===== src/rtl/dcm_supervisor.sv =====
// DCM reset/lock sequencer: pulses DCM reset, waits for lock, holds a settle
// window, then releases the downstream reset; recovers from lock loss with bounded retries.
module dcm_supervisor #(
    parameter int RST_CYCLES    = 8,
    parameter int LOCK_TIMEOUT  = 50000,
    parameter int SETTLE_CYCLES = 1024,
    parameter int MAX_RETRY     = 7
) (
    input  logic       clk,
    input  logic       rst_n,
    input  logic       dcm_locked,
    input  logic       dcm_clkfx_stopped,
    input  logic       force_relock,
    output logic       dcm_rst,
    output logic       sys_rst,
    output logic       ready,
    output logic       fault,
    output logic [3:0] retry_count,
    output logic [7:0] loss_count
);
    localparam logic [15:0] RST_LAST     = 16'(RST_CYCLES - 1);
    localparam logic [15:0] TIMEOUT_LAST = 16'(LOCK_TIMEOUT - 1);
    localparam logic [15:0] SETTLE_LAST  = 16'(SETTLE_CYCLES - 1);
    localparam logic [3:0]  RETRY_LIMIT  = 4'(MAX_RETRY);

    typedef enum logic [2:0] {
        S_RST    = 3'd0,
        S_WAIT   = 3'd1,
        S_SETTLE = 3'd2,
        S_RUN    = 3'd3,
        S_FAULT  = 3'd4
    } state_t;

    state_t      state_q, state_d;
    logic [15:0] cnt_q, cnt_d;
    logic [3:0]  retry_count_q, retry_count_d;
    logic [7:0]  loss_count_q, loss_count_d;
    logic [1:0]  lock_sync_q, lock_sync_d;
    logic [1:0]  stop_sync_q, stop_sync_d;
    logic        dcm_rst_q, dcm_rst_d;
    logic        sys_rst_q, sys_rst_d;
    logic        ready_q, ready_d;
    logic        fault_q, fault_d;
    logic        locked_s, stop_s, fail;

    assign locked_s = lock_sync_q[1];
    assign stop_s   = stop_sync_q[1];

    always_comb begin
        lock_sync_d   = {lock_sync_q[0], dcm_locked};
        stop_sync_d   = {stop_sync_q[0], dcm_clkfx_stopped};
        state_d       = state_q;
        cnt_d         = cnt_q + 16'd1;
        retry_count_d = retry_count_q;
        loss_count_d  = loss_count_q;
        fail          = 1'b0;

        case (state_q)
            S_RST: begin
                if (cnt_q == RST_LAST) state_d = S_WAIT;
            end
            S_WAIT: begin
                // Lock takes precedence over a timeout landing on the same cycle.
                if (locked_s) state_d = S_SETTLE;
                else if (cnt_q == TIMEOUT_LAST) fail = 1'b1;
            end
            S_SETTLE: begin
                if (!locked_s || stop_s) begin
                    fail = 1'b1;
                end else if (cnt_q == SETTLE_LAST) begin
                    state_d       = S_RUN;
                    retry_count_d = 4'd0;
                end
            end
            S_RUN: begin
                if (!locked_s || stop_s) begin
                    state_d = S_RST;
                    if (loss_count_q != 8'hFF) loss_count_d = loss_count_q + 8'd1;
                end
            end
            S_FAULT: begin
                state_d = S_FAULT;
            end
            default: begin
                state_d = S_RST;
            end
        endcase

        if (fail) begin
            if (retry_count_q == RETRY_LIMIT) begin
                state_d = S_FAULT;
            end else begin
                retry_count_d = retry_count_q + 4'd1;
                state_d       = S_RST;
            end
        end

        // A relock request overrides everything decided above, including loss counting.
        if (force_relock) begin
            state_d       = S_RST;
            retry_count_d = 4'd0;
            loss_count_d  = loss_count_q;
        end

        if (force_relock || (state_d != state_q) || (state_q == S_RUN) || (state_q == S_FAULT)) begin
            cnt_d = 16'd0;
        end

        dcm_rst_d = (state_d == S_RST) || (state_d == S_FAULT);
        sys_rst_d = (state_d != S_RUN);
        ready_d   = (state_d == S_RUN);
        fault_d   = (state_d == S_FAULT);
    end

    always_ff @(posedge clk or negedge rst_n) begin
        if (!rst_n) begin
            state_q       <= S_RST;
            cnt_q         <= 16'd0;
            retry_count_q <= 4'd0;
            loss_count_q  <= 8'd0;
            lock_sync_q   <= 2'b00;
            stop_sync_q   <= 2'b00;
            dcm_rst_q     <= 1'b1;
            sys_rst_q     <= 1'b1;
            ready_q       <= 1'b0;
            fault_q       <= 1'b0;
        end else begin
            state_q       <= state_d;
            cnt_q         <= cnt_d;
            retry_count_q <= retry_count_d;
            loss_count_q  <= loss_count_d;
            lock_sync_q   <= lock_sync_d;
            stop_sync_q   <= stop_sync_d;
            dcm_rst_q     <= dcm_rst_d;
            sys_rst_q     <= sys_rst_d;
            ready_q       <= ready_d;
            fault_q       <= fault_d;
        end
    end

    assign dcm_rst     = dcm_rst_q;
    assign sys_rst     = sys_rst_q;
    assign ready       = ready_q;
    assign fault       = fault_q;
    assign retry_count = retry_count_q;
    assign loss_count  = loss_count_q;

endmodule


===== config.mk =====
export PLATFORM = asap7
export DESIGN_NAME = dcm_supervisor
export DESIGN_NICKNAME = d
export VERILOG_FILES = /design/src/rtl/dcm_supervisor.sv
export SDC_FILE = /design/constraint.sdc
export NUM_CORES = 1
export LEC_CHECK = 0
export BUFFER_PORTS_ARGS = -buffer_cell BUFx3_ASAP7_75t_R
export CORE_MARGIN = 1.5
export CORE_UTILIZATION = 56
export CORNER = TC
export CTS_BUF_LIST = BUFx8_ASAP7_75t_R
export DETAILED_ROUTE_END_ITERATION = 8
export PLACE_DENSITY_LB_ADDON = 0.12
export REMOVE_ABC_BUFFERS = 1
export SYNTH_ARGS = -nofsm -noshare
export SYNTH_HDL_FRONTEND = slang
export SYNTH_SLANG_ARGS = --single-unit

===== constraint.sdc =====
# times in ps, capacitances in fF
create_clock -name clk -period 420 [get_ports clk]
set_input_delay 0 -clock clk [delete_from_list [all_inputs] [get_ports clk]]
set_output_delay 0 -clock clk [all_outputs]
set_load 1 [all_outputs]

# After elaboration in Yosys (flattened, before gate mapping)
# Cells that the tools add are included.
dict set report totals {
  reg_bits 39
  elab_cells 56
}
dict set report op_classes {
  addsub 3
  eq_ne 13
  n_mux 20
  n_bitwise 1
  n_reduce_logical 9
}
# cell n
set op_table {}
lappend op_table {{two-way mux 3 bit} 8}
lappend op_table {{two-way mux 4 bit} 6}
lappend op_table {{adder 16 x 1 -> 16 bit (second input constant)} 1}
lappend op_table {{equality test 16 x 10 -> 1 bit (second input constant)} 1}
lappend op_table {{equality test 16 bit (second input constant)} 1}
lappend op_table {{equality test 16 x 3 -> 1 bit (second input constant)} 1}
lappend op_table {{two-way mux 16 bit} 1}
lappend op_table {{case mux 3 bit (5 select lines)} 1}
lappend op_table {{equality test 3 x 2 -> 1 bit (second input constant)} 3}
lappend op_table {{adder 8 x 1 -> 8 bit (second input constant)} 1}
lappend op_table {{!= test 8 bit (second input constant)} 1}
lappend op_table {{equality test 3 bit (second input constant)} 2}
lappend op_table {{logical NOT 3 bit} 2}
lappend op_table {{logical OR 1 bit} 5}
lappend op_table {{adder 4 x 1 -> 4 bit (second input constant)} 1}
lappend op_table {{equality test 4 x 3 -> 1 bit (second input constant)} 1}
lappend op_table {{AND reduction 4 bit} 1}
lappend op_table {{equality test 3 x 1 -> 1 bit (second input constant)} 1}
lappend op_table {{two-way mux 1 bit} 3}
lappend op_table {{!= test 3 x 2 -> 1 bit (second input constant)} 1}
lappend op_table {{!= test 3 bit} 1}
lappend op_table {{case mux 1 bit (2 select lines)} 1}
lappend op_table {{logical NOT 1 bit} 1}
lappend op_table {{inverter 1 bit} 1}

# Depth between registers and ports, before layout
# Gate-level depths: netlist (run 1).
dict set report depth {
  ltp_word 11
  depth_mapped 7
}

# Least setup slack after synthesis (run 1)
# OpenSTA, ideal clock, no wires.
dict set report synth_path {
  path_type {reg-to-reg}
  start {register cnt_q[0]}
  end {register sys_rst_q, in the netlist sys_rst}
  setup_time_ps 28.6
  t_arrival_ps 305.0
  required_time_ps 391.4
  path_slack_ps 86.4
  stages_incl_launch_ff 8
  n_path_buf 2
  path_cell_list {DFFASRHQNx1 OR4x1 BUFx6f OR5x1 OR5x1 BUFx6f AND2x2 NAND3x1}
}
dict set report synth_between {
  elab_chain_len 7
  elab_cells_between_ends 13
  cone_classes {eq/ne: 4; mux: 9}
}
# element line_no
set synth_lines {}
lappend synth_lines {{start, declared} 35} ;# logic [15:0] cnt_q, cnt_d;
lappend synth_lines {{start signal, assigned} 129} ;# cnt_q <= cnt_d;
lappend synth_lines {{equality test 16 x 10 -> 1 bit or equality test 16 bit (tied branches)} {70, 65}}
lappend synth_lines {{two-way mux 3 bit or two-way mux 1 bit (tied branches)} {70, 65}}
lappend synth_lines {{two-way mux 3 bit or two-way mux 1 bit (tied branches)} {68, 64}}
lappend synth_lines {{case mux 3 bit (5 select lines) or case mux 1 bit (2 select lines) (tied branches)} 58} ;# case (state_q)
lappend synth_lines {{two-way mux 3 bit *} 89} ;# if (fail) begin
lappend synth_lines {{two-way mux 3 bit *} 99} ;# if (force_relock) begin
lappend synth_lines {{!= test 3 x 2 -> 1 bit *} 110} ;# sys_rst_d = (state_d != S_RUN);
lappend synth_lines {{via sys_rst_d} 41} ;# logic sys_rst_q, sys_rst_d;
lappend synth_lines {{end signal, assigned} 135} ;# sys_rst_q <= sys_rst_d;
lappend synth_lines {{end, declared} 41}
# Mark *: on every way through the listed nets, which the timed path passes. The rest lies on a longest branch.
# A chain may end at the register's enable or synchronous reset.

# Worst setup path in the final report (run 1)
dict set report layout_path {
  start {register state_q[0]}
  end {register cnt_q[0]}
}
dict set report layout_between {
  elab_chain_len 10
  elab_cells_between_ends 19
  cone_classes {eq/ne: 5; mux: 10; reduce/logical: 4}
}
# element line_no
set layout_lines {}
lappend layout_lines {{start, declared} 34} ;# state_t state_q, state_d;
lappend layout_lines {{start signal, assigned} 128} ;# state_q <= state_d;
lappend layout_lines {{two-way mux 3 bit} 70} ;# end else if (cnt_q == SETTLE_LAST) begin
lappend layout_lines {{two-way mux 3 bit} 68} ;# if (!locked_s || stop_s) begin
lappend layout_lines {{case mux 3 bit (5 select lines)} 58}
lappend layout_lines {{two-way mux 3 bit} 89}
lappend layout_lines {{two-way mux 3 bit} 99}
lappend layout_lines {{!= test 3 bit} 105} ;# if (force_relock || (state_d != state_q) || (state_q == S_RUN) || (state_q == S_FAULT)) begin
lappend layout_lines {{logical OR 1 bit (2 in a row)} 105}
lappend layout_lines {{logical OR 1 bit *} 105}
lappend layout_lines {{two-way mux 16 bit *} 105}
lappend layout_lines {{via cnt_d[0]} 35}
# Marked as above.

==> summary.md, run 1 <==
| Metric | Value |
|---|---|
| Avg Synthesized Cell Area | 0.140 um2 |
| Warnings from Yosys | 1 |
| Post-Route Skew | 2.82 ps |
| Crit-path leading delay family | simple AND/OR/NAND/NOR gates |
| Via count of the first global-routing pass | 2204 |
| Combinational fraction of design power | about 9% |
| Mean number of vias per cell | 6.67 |
| Number of synthesized register bits | 38 |
| Total number of H-tree levels | 2 |
| Total CTS buffers | 5 |
| Share of flip-flops with an asynchronous set or reset | 100% |
| CTS tree | built |
| Die ar. | about 110 um2 |
| Number of different library cells in the post-synthesis netlist | 29 |
| Main synth FF type | DFFASRHQNx1 |
| Commonest cells post-synth | DFFASRHQNx1 (38), INVx1 (29), AND3x1 (26) |
| Number of max-slew violations in the final report | 0 |
| Initial cell density of the core | 57.3% |
| Source of the worst register-to-register timing path | state_q[0] |
| Global routing M2 resource utilization | about 16% |
| Total DRC errors in the routed layout | 0 |
| Clock network latency to the later pin of the worst-skew pair | 48 ps |
| Kind of end point of the critical path | flop |
| Setup repair after global routing missed its margin | false |
| Clock network power share | 48.7% |
| First-pass GRT wire length | 1.02 mm |
| Final Critical Period | approximately 350 ps |
| Syn Inst Count | 237 |
| Number of standard cells in the layout, taps in and fillers out | ~370 |
| Share of the synthesized area in the top cell type | a little over two fifths |
| Number of violations of the max-capacitance limit | 0 |
| Reg clk slew, reported paths | roughly 17 ps |
| Sequential group share of total power | 42.4% |
| Leakage | 31.0 nW |
| Die outline height | ~11 um |
| Post-route setup slack | 68.8 ps |
| Worst hold slack across all endpoints | 2.68 ps |
| Switching pwr | 0.0514 mW |
| Share of layout cells above drive strength 1 | 23.9% |
| M3 layer usage reported by global route | 13.7% |
| Synth-to-Final Area Change | 19.6% |
| Busiest layer in global routing | M2 |
| Placement-stage cell area | 37.6 um2 |
| Critical path's largest stage delay | 80 ps |
| Setup TNS | 0 ps |
| Post-route antenna net violation count | 0 |
| Cells along the critical path | INVx1 > OR5x1 > OA33x2 > OR3x1 > AND5x1 |
| Count of placed standard cells including taps | 343 |
| Highest clock rate | approximately 2800 MHz |
| CP bufs+invs | 1 |
| Final core occ | between 60% and 70% |
| Critical hold path startpoint | dcm_clkfx_stopped |
| Cell chosen for the clock root | BUFx8 |
| Transition time of the tightest slew-check pin | between 150 and 200 ps |
| Total wire length after detailed routing | a little over 600 um |
| Final weighted congestion in routability-driven placement | 0.551 |
| Hold Vio Cnt, Final | 0 |
| Final design area excluding fillers | around 40 um2 |
| Required time of the critical path | 463 ps |
| Number of core rows | 28 |
| Number of antenna repair diodes | 0 |
| Peak supply drop | 1.48 mV |
| Category of the most critical setup path | reg -> reg |
| Critical path startpoint | state_q[0] |
| GRT Overall Usage | 6.86% |
| Internal power | 0.121 mW |
| HPWL after detailed placement | 433 um |
| Result of the run | complete, no violations |
| DR WL/cell | 1.66 um |
| Buffers inserted during post-CTS setup optimization | 0 |
| Switching Fraction | 29.8% |
| Maximum number of pins on one net before global-route repair | 37 |
| Yosys top cell by area | DFFASRHQNx1 |
| First-iteration detailed-routing DRC count | between 100 and 150 |
| Placeable core region | between 50 and 60 um2 |
| Critical path launch point type | flop |
| Port Buf Inserts | 20 |
| IO Count | 21 |
| Signal arrival time at the worst endpoint | approximately 390 ps |
| Final total power | 0.172 mW |
| Sequential share of the synthesized area | 43.3% |
| Post-route clock period utilization | 83.6% |
| Worst min path class | in -> reg |
| Bufs on Longest Clock Path | 2 |
| Via count of the routed design | 2436 |
| Most repeated cell in the gate-level netlist after synthesis | DFFASRHQNx1 |
| Largest fanout of any net on the critical path | 16 |
| Width of the die | 10.7 um |
| Post-synthesis instance area | approximately 33 um2 |
| Layout filler cell count | about 310 |
| Worst slack after detailed placement | 74.1 ps |
| Slowest cell on crit path | DFFASRHQNx1 |
| Clock sink count | 38 |
| R2R setup slack | between 60 and 70 ps |
| Relative slew slack | 49.5% |
| M4 demand-to-capacity share in global routing | 2.33% |
| Final global-route overflow total | 0 |
| Layout net count | between 300 and 400 |
| Power per cell area | 4330 mW/mm2 |
| Initial DRT Pass Iterations | 4 |
| Final setup viols | 0 |
| Synth top area cells | DFFASRHQNx1 (43%), AND3x1 (6.8%), AND4x1 (5.5%), NAND2x1 (4.7%), OR3x1 (4.5%) |
-- worst reg2reg max path, stage delays in order (launching register included) --
cell	delay [ps]
DFFASRHQNx1	80
INVx1	39
OR5x1	65
OA33x2	49
OR3x1	69
AND5x1	46
-- layout make-up --
| class | count | area [um2] | share of cell area [%] |
|---|---|---|---|
| Multi-Input combinational cell | 160 | 16.7 | 42.0 |
| Sequential cell | 38 | 14.4 | 36.2 |
| Timing Repair Buffer | 36 | 2.95 | 7.41 |
| Tie cell | 38 | 1.66 | 4.18 |
| Tap cell | 56 | 1.63 | 4.11 |
| Inverter | 29 | 1.27 | 3.19 |
| Clock buffer | 5 | 0.875 | 2.20 |
| Clock inverter | 3 | 0.248 | 0.624 |
-- cells by family after synthesis --
group / after synthesis / synth area share (%)
flip-flops: 38 / 43.3
AND/OR/NAND/NOR: 119 / 33.9
other: 1 / 0.132
buffers and inverters: 38 / 6.27
AO/OA/AOI/OAI: 33 / 12.5
XOR/XNOR: 8 / 3.86
-- flip-flops by register name (all words and copies together), names as in the netlist --
signal and flops:
lock_sync_q 2, stop_sync_q 2, retry_count 4, fault 1, cnt_q 16, sys_rst 1, dcm_rst 1, state_q 2
loss_count 8, ready 1
-- power by group through the flow --
| stage | Combinational (mW) | Sequential (mW) | Clock [mW] |
|---|---|---|---|
| 3_3_place_gp | 0.0128 | 0.0748 | 0 |
| 6_report | 0.0152 | 0.0731 | 0.0839 |
| 2_1_floorplan | 0.00878 | 0.0747 | 0 |
| 4_1_cts | 0.0150 | 0.0731 | 0.0847 |
| 5_1_grt | 0.0160 | 0.0732 | 0.0887 |
| 3_5_place_dp | 0.0129 | 0.0749 | 0 |
-- metal layers --
layer	vias to the layer above	routed length [um]
M1	945	-
M2	1350	231
M3	120	305
M4	21	56
M5	0	12
M6	0	0
M7	-	0
-- timing repair --
action / in CTS / in global routing
gates resized for setup: 0 / 0
hold buffers: 14 / 0
endpoints found under the hold margin: 45 / 0
-- final timing paths --
check                           depth (start not counted)             end
worst max register to register                          5        cnt_q[0]
worst min register to register                          1  stop_sync_q[1]
worst min-delay path                                    4  stop_sync_q[0]
worst max-delay path                                    5        cnt_q[0]
min in group asynchronous                               5         sys_rst
max in group asynchronous                               5           fault
-- placed cells by master (no fill, tap or decap), types with 7 or more instances in the layout --
cell type,Yosys,layout
BUFx2,6,14
TIEHIx1,1,38
AO21x1,7,7
OAI21x1,9,9
AND3x1,26,26
OR3x1,17,17
DFFASRHQNx1,38,38
BUFx3,1,22
NAND2x1,18,18
NOR2x1,7,7
INVx1,29,29
AND2x2,8,8
AND4x1,18,18
Power figures use the tool's default switching activity.
==> run 2, diff against run 1 <==
==> constraint.sdc (replaced) <==
# times in ps, capacitances in fF
create_clock -name clk -period 300 [get_ports clk]
set_input_delay 0 -clock clk [delete_from_list [all_inputs] [get_ports clk]]
set_output_delay 0 -clock clk [all_outputs]
set_load 1 [all_outputs]
==> summary.md, run 2 (synthesized netlist as in run 1, its figures left out) <==
| Metric | Value |
|---|---|
| Most flop-heavy register | cnt_q |
| Slowest cell on crit path | DFFASRHQNx1 |
| Highest clock rate | 3370 MHz |
| Initial DRT Pass Iterations | 4 |
| Result of the run | complete, no violations |
| Worst min path class | in -> reg |
| R2R setup slack | 3 ps |
| Clock network power share | 49.1% |
| Via count of the routed design | between 2000 and 3000 |
| Final total power | between 0.2 and 0.25 mW |
| Critical path's largest stage delay | 62 ps |
| CP bufs+invs | 1 |
| Final core occ | roughly three quarters |
| Share of layout cells above drive strength 1 | 33.0% |
| Total number of H-tree levels | 2 |
| Leakage | between 40 and 50 nW |
| Final design area excluding fillers | 43.7 um2 |
| Cells along the critical path | OR4x1 > OR5x1 > OR5x1 > BUFx6f > AOI22x1 > OA31x2 |
| Relative slew slack | between 50% and 60% |
| Synth-to-Final Area Change | 31.4% |
| Signal arrival time at the worst endpoint | 328 ps |
| Number of flip-flops in the largest register | 16 |
| Critical path startpoint | cnt_q[3] |
| Cell chosen for the clock root | BUFx8 |
| Critical hold path startpoint | dcm_locked |
| Setup repair after global routing missed its margin | true |
| Kind of end point of the critical path | flop |
| Leading cell types in the layout, fill and taps excluded | BUFx3 (56), DFFASRHQNx1 (38), TIEHIx1 (38), INVx1 (29), AND3x1 (26) |
| Switching pwr | 0.0684 mW |
| Category of the most critical setup path | reg -> reg |
| Clock sink count | 38 |
| DR WL/cell | 1.59 um |
| Stages on worst setup path | 6 |
| Layout net count | 353 |
| Final Critical Period | 297 ps |
| Source of the worst register-to-register timing path | cnt_q[3] |
| Capture instance of the worst register-to-register path | retry_count[1] |
| Post-route antenna net violation count | 0 |
| Post-route clock period utilization | between 90% and 100% |
| Internal power | around 0.18 mW |
| Clock network latency to the later pin of the worst-skew pair | 48 ps |
| HPWL after detailed placement | 470 um |
| Final setup viols | 0 |
| Setup TNS | 0 ps |
| Number of max-slew violations in the final report | 0 |
| Total CTS buffers | 5 |
| Required time of the critical path | roughly 330 ps |
| Width of the die | ~11 um |
| CTS tree | built |
| Final weighted congestion in routability-driven placement | approximately 0.54 |
| Largest fanout of any net on the critical path | 10 |
| Mean number of vias per cell | approximately 6.5 |
| Sequential group share of total power | 40.6% |
| Transition time of the tightest slew-check pin | 154 ps |
| First-pass GRT wire length | 1.08 mm |
| Leading cell type in the layout, fill and taps excluded | BUFx3 |
| Port Buf Inserts | 20 |
| Critical path launch point type | flop |
| Reg clk slew, reported paths | 16 ps |
| Placeable core region | 58.0 um2 |
| Bufs on Longest Clock Path | 2 |
| Critical path destination | retry_count[1] |
| Placement-stage cell area | 41.2 um2 |
| Die ar. | around 110 um2 |
| Layout filler cell count | between 300 and 400 |
| Via count of the first global-routing pass | 2392 |
| Initial cell density of the core | 57.3% |
| Most prevalent standard cell on the critical path | OR5x1 |
| IO Count | 21 |
| Worst hold slack across all endpoints | 2.82 ps |
| Final global-route overflow total | 0 |
| Hold Vio Cnt, Final | 0 |
| Maximum number of pins on one net before global-route repair | 37 |
| Cell depth of the worst flop-to-flop path | 6 |
| Worst Hold Depth | 4 |
| Power per cell area | 5700 mW/mm2 |
| Crit-path leading delay family | simple AND/OR/NAND/NOR gates |
| Number of violations of the max-capacitance limit | 0 |
| Die outline height | 10.7 um |
| Peak supply drop | approximately 1.6 mV |
| Post-Route Skew | roughly 2.3 ps |
| Number of antenna repair diodes | 0 |
| Number of core rows | 28 |
| Switching Fraction | ~27% |
| Combinational fraction of design power | between 10% and 20% |
| Total wire length after detailed routing | roughly 640 um |
| First-iteration detailed-routing DRC count | between 40 and 50 |
| Total DRC errors in the routed layout | 0 |
| GRT Overall Usage | approximately 7.2% |
==> run 2: cell types whose count changed in the layout (fill, tap and decap cells not counted) <==
| cell | delta |
|---|---|
| OR3x1 | -1 |
| INVx2 | +1 |
| INVx4 | -1 |
| INVx3 | -1 |
| BUFx6f | +6 |
| BUFx3 | +34 |
| OR3x2 | +1 |
| BUFx8 | +1 |
==> run 2: area by class of cell <==
class	instances	area (um2)	area share (%)
clock buffers	6	1.05	2.40
clock inverters	2	0.146	0.334
inverters	29	1.27	2.90
multi-input cells	160	16.7	38.3
flip-flops and latches	38	14.4	33.0
well taps	56	1.63	3.74
tie cells	38	1.66	3.81
repair buffers	76	6.79	15.6
==> run 2: power by group through the flow <==
stage               Combinational (mW)  Clock (mW)  Sequential [mW]
CTS                             0.0254       0.124            0.101
floorplan                       0.0123           0            0.105
finish                          0.0256       0.122            0.101
global placement                0.0220           0            0.104
global route                    0.0272       0.128            0.101
detailed placement              0.0222           0            0.104
==> run 2: how the worst min path moves through the flow <==
| stage | endpoint | slack (ps) |
|---|---|---|
| floorplan | dcm_rst | -27 |
| global placement | stop_sync_q[0] | 4 |
| detailed placement | stop_sync_q[0] | 4 |
| CTS | lock_sync_q[0] | 2 |
| global route | lock_sync_q[0] | 3 |
| finish | lock_sync_q[0] | 3 |
==> run 2: timing repair <==
| action | CTS | global route |
|---|---|---|
| setup buffers | 0 | 2 |
| endpoints found under the setup margin | 1 | 15 |
| endpoints found under the hold margin | 45 | 0 |
| pin swaps | 1 | 3 |
| hold buffers | 14 | 0 |
| resized for setup | 0 | 2 |
==> run 2: stage by stage <==
step,setup WS [ps],instances
4_1_cts,1.69,403
5_1_grt,-5.12,405
3_5_place_dp,-2.23,381
2_1_floorplan,-50.8,265
6_report,3.15,405
3_3_place_gp,1.88,381
==> run 2: per-layer routing <==
metal / track usage (%) / routed length (um) / up-vias
M1: - / - / 1025
M2: 16.9 / 253 / 1432
M3: 14.3 / 324 / 142
M4: 1.97 / 46 / 20
M5: 1.93 / 17 / 0
M6: 0 / 0 / 0
M7: 0 / 0 / -
==> run 2: worst register-to-register path: stages (launching register included) <==
cell and delay, ps:
DFFASRHQNx1 62, OR4x1 47, OR5x1 48, OR5x1 48, BUFx6f 27, AOI22x1 16, OA31x2 33
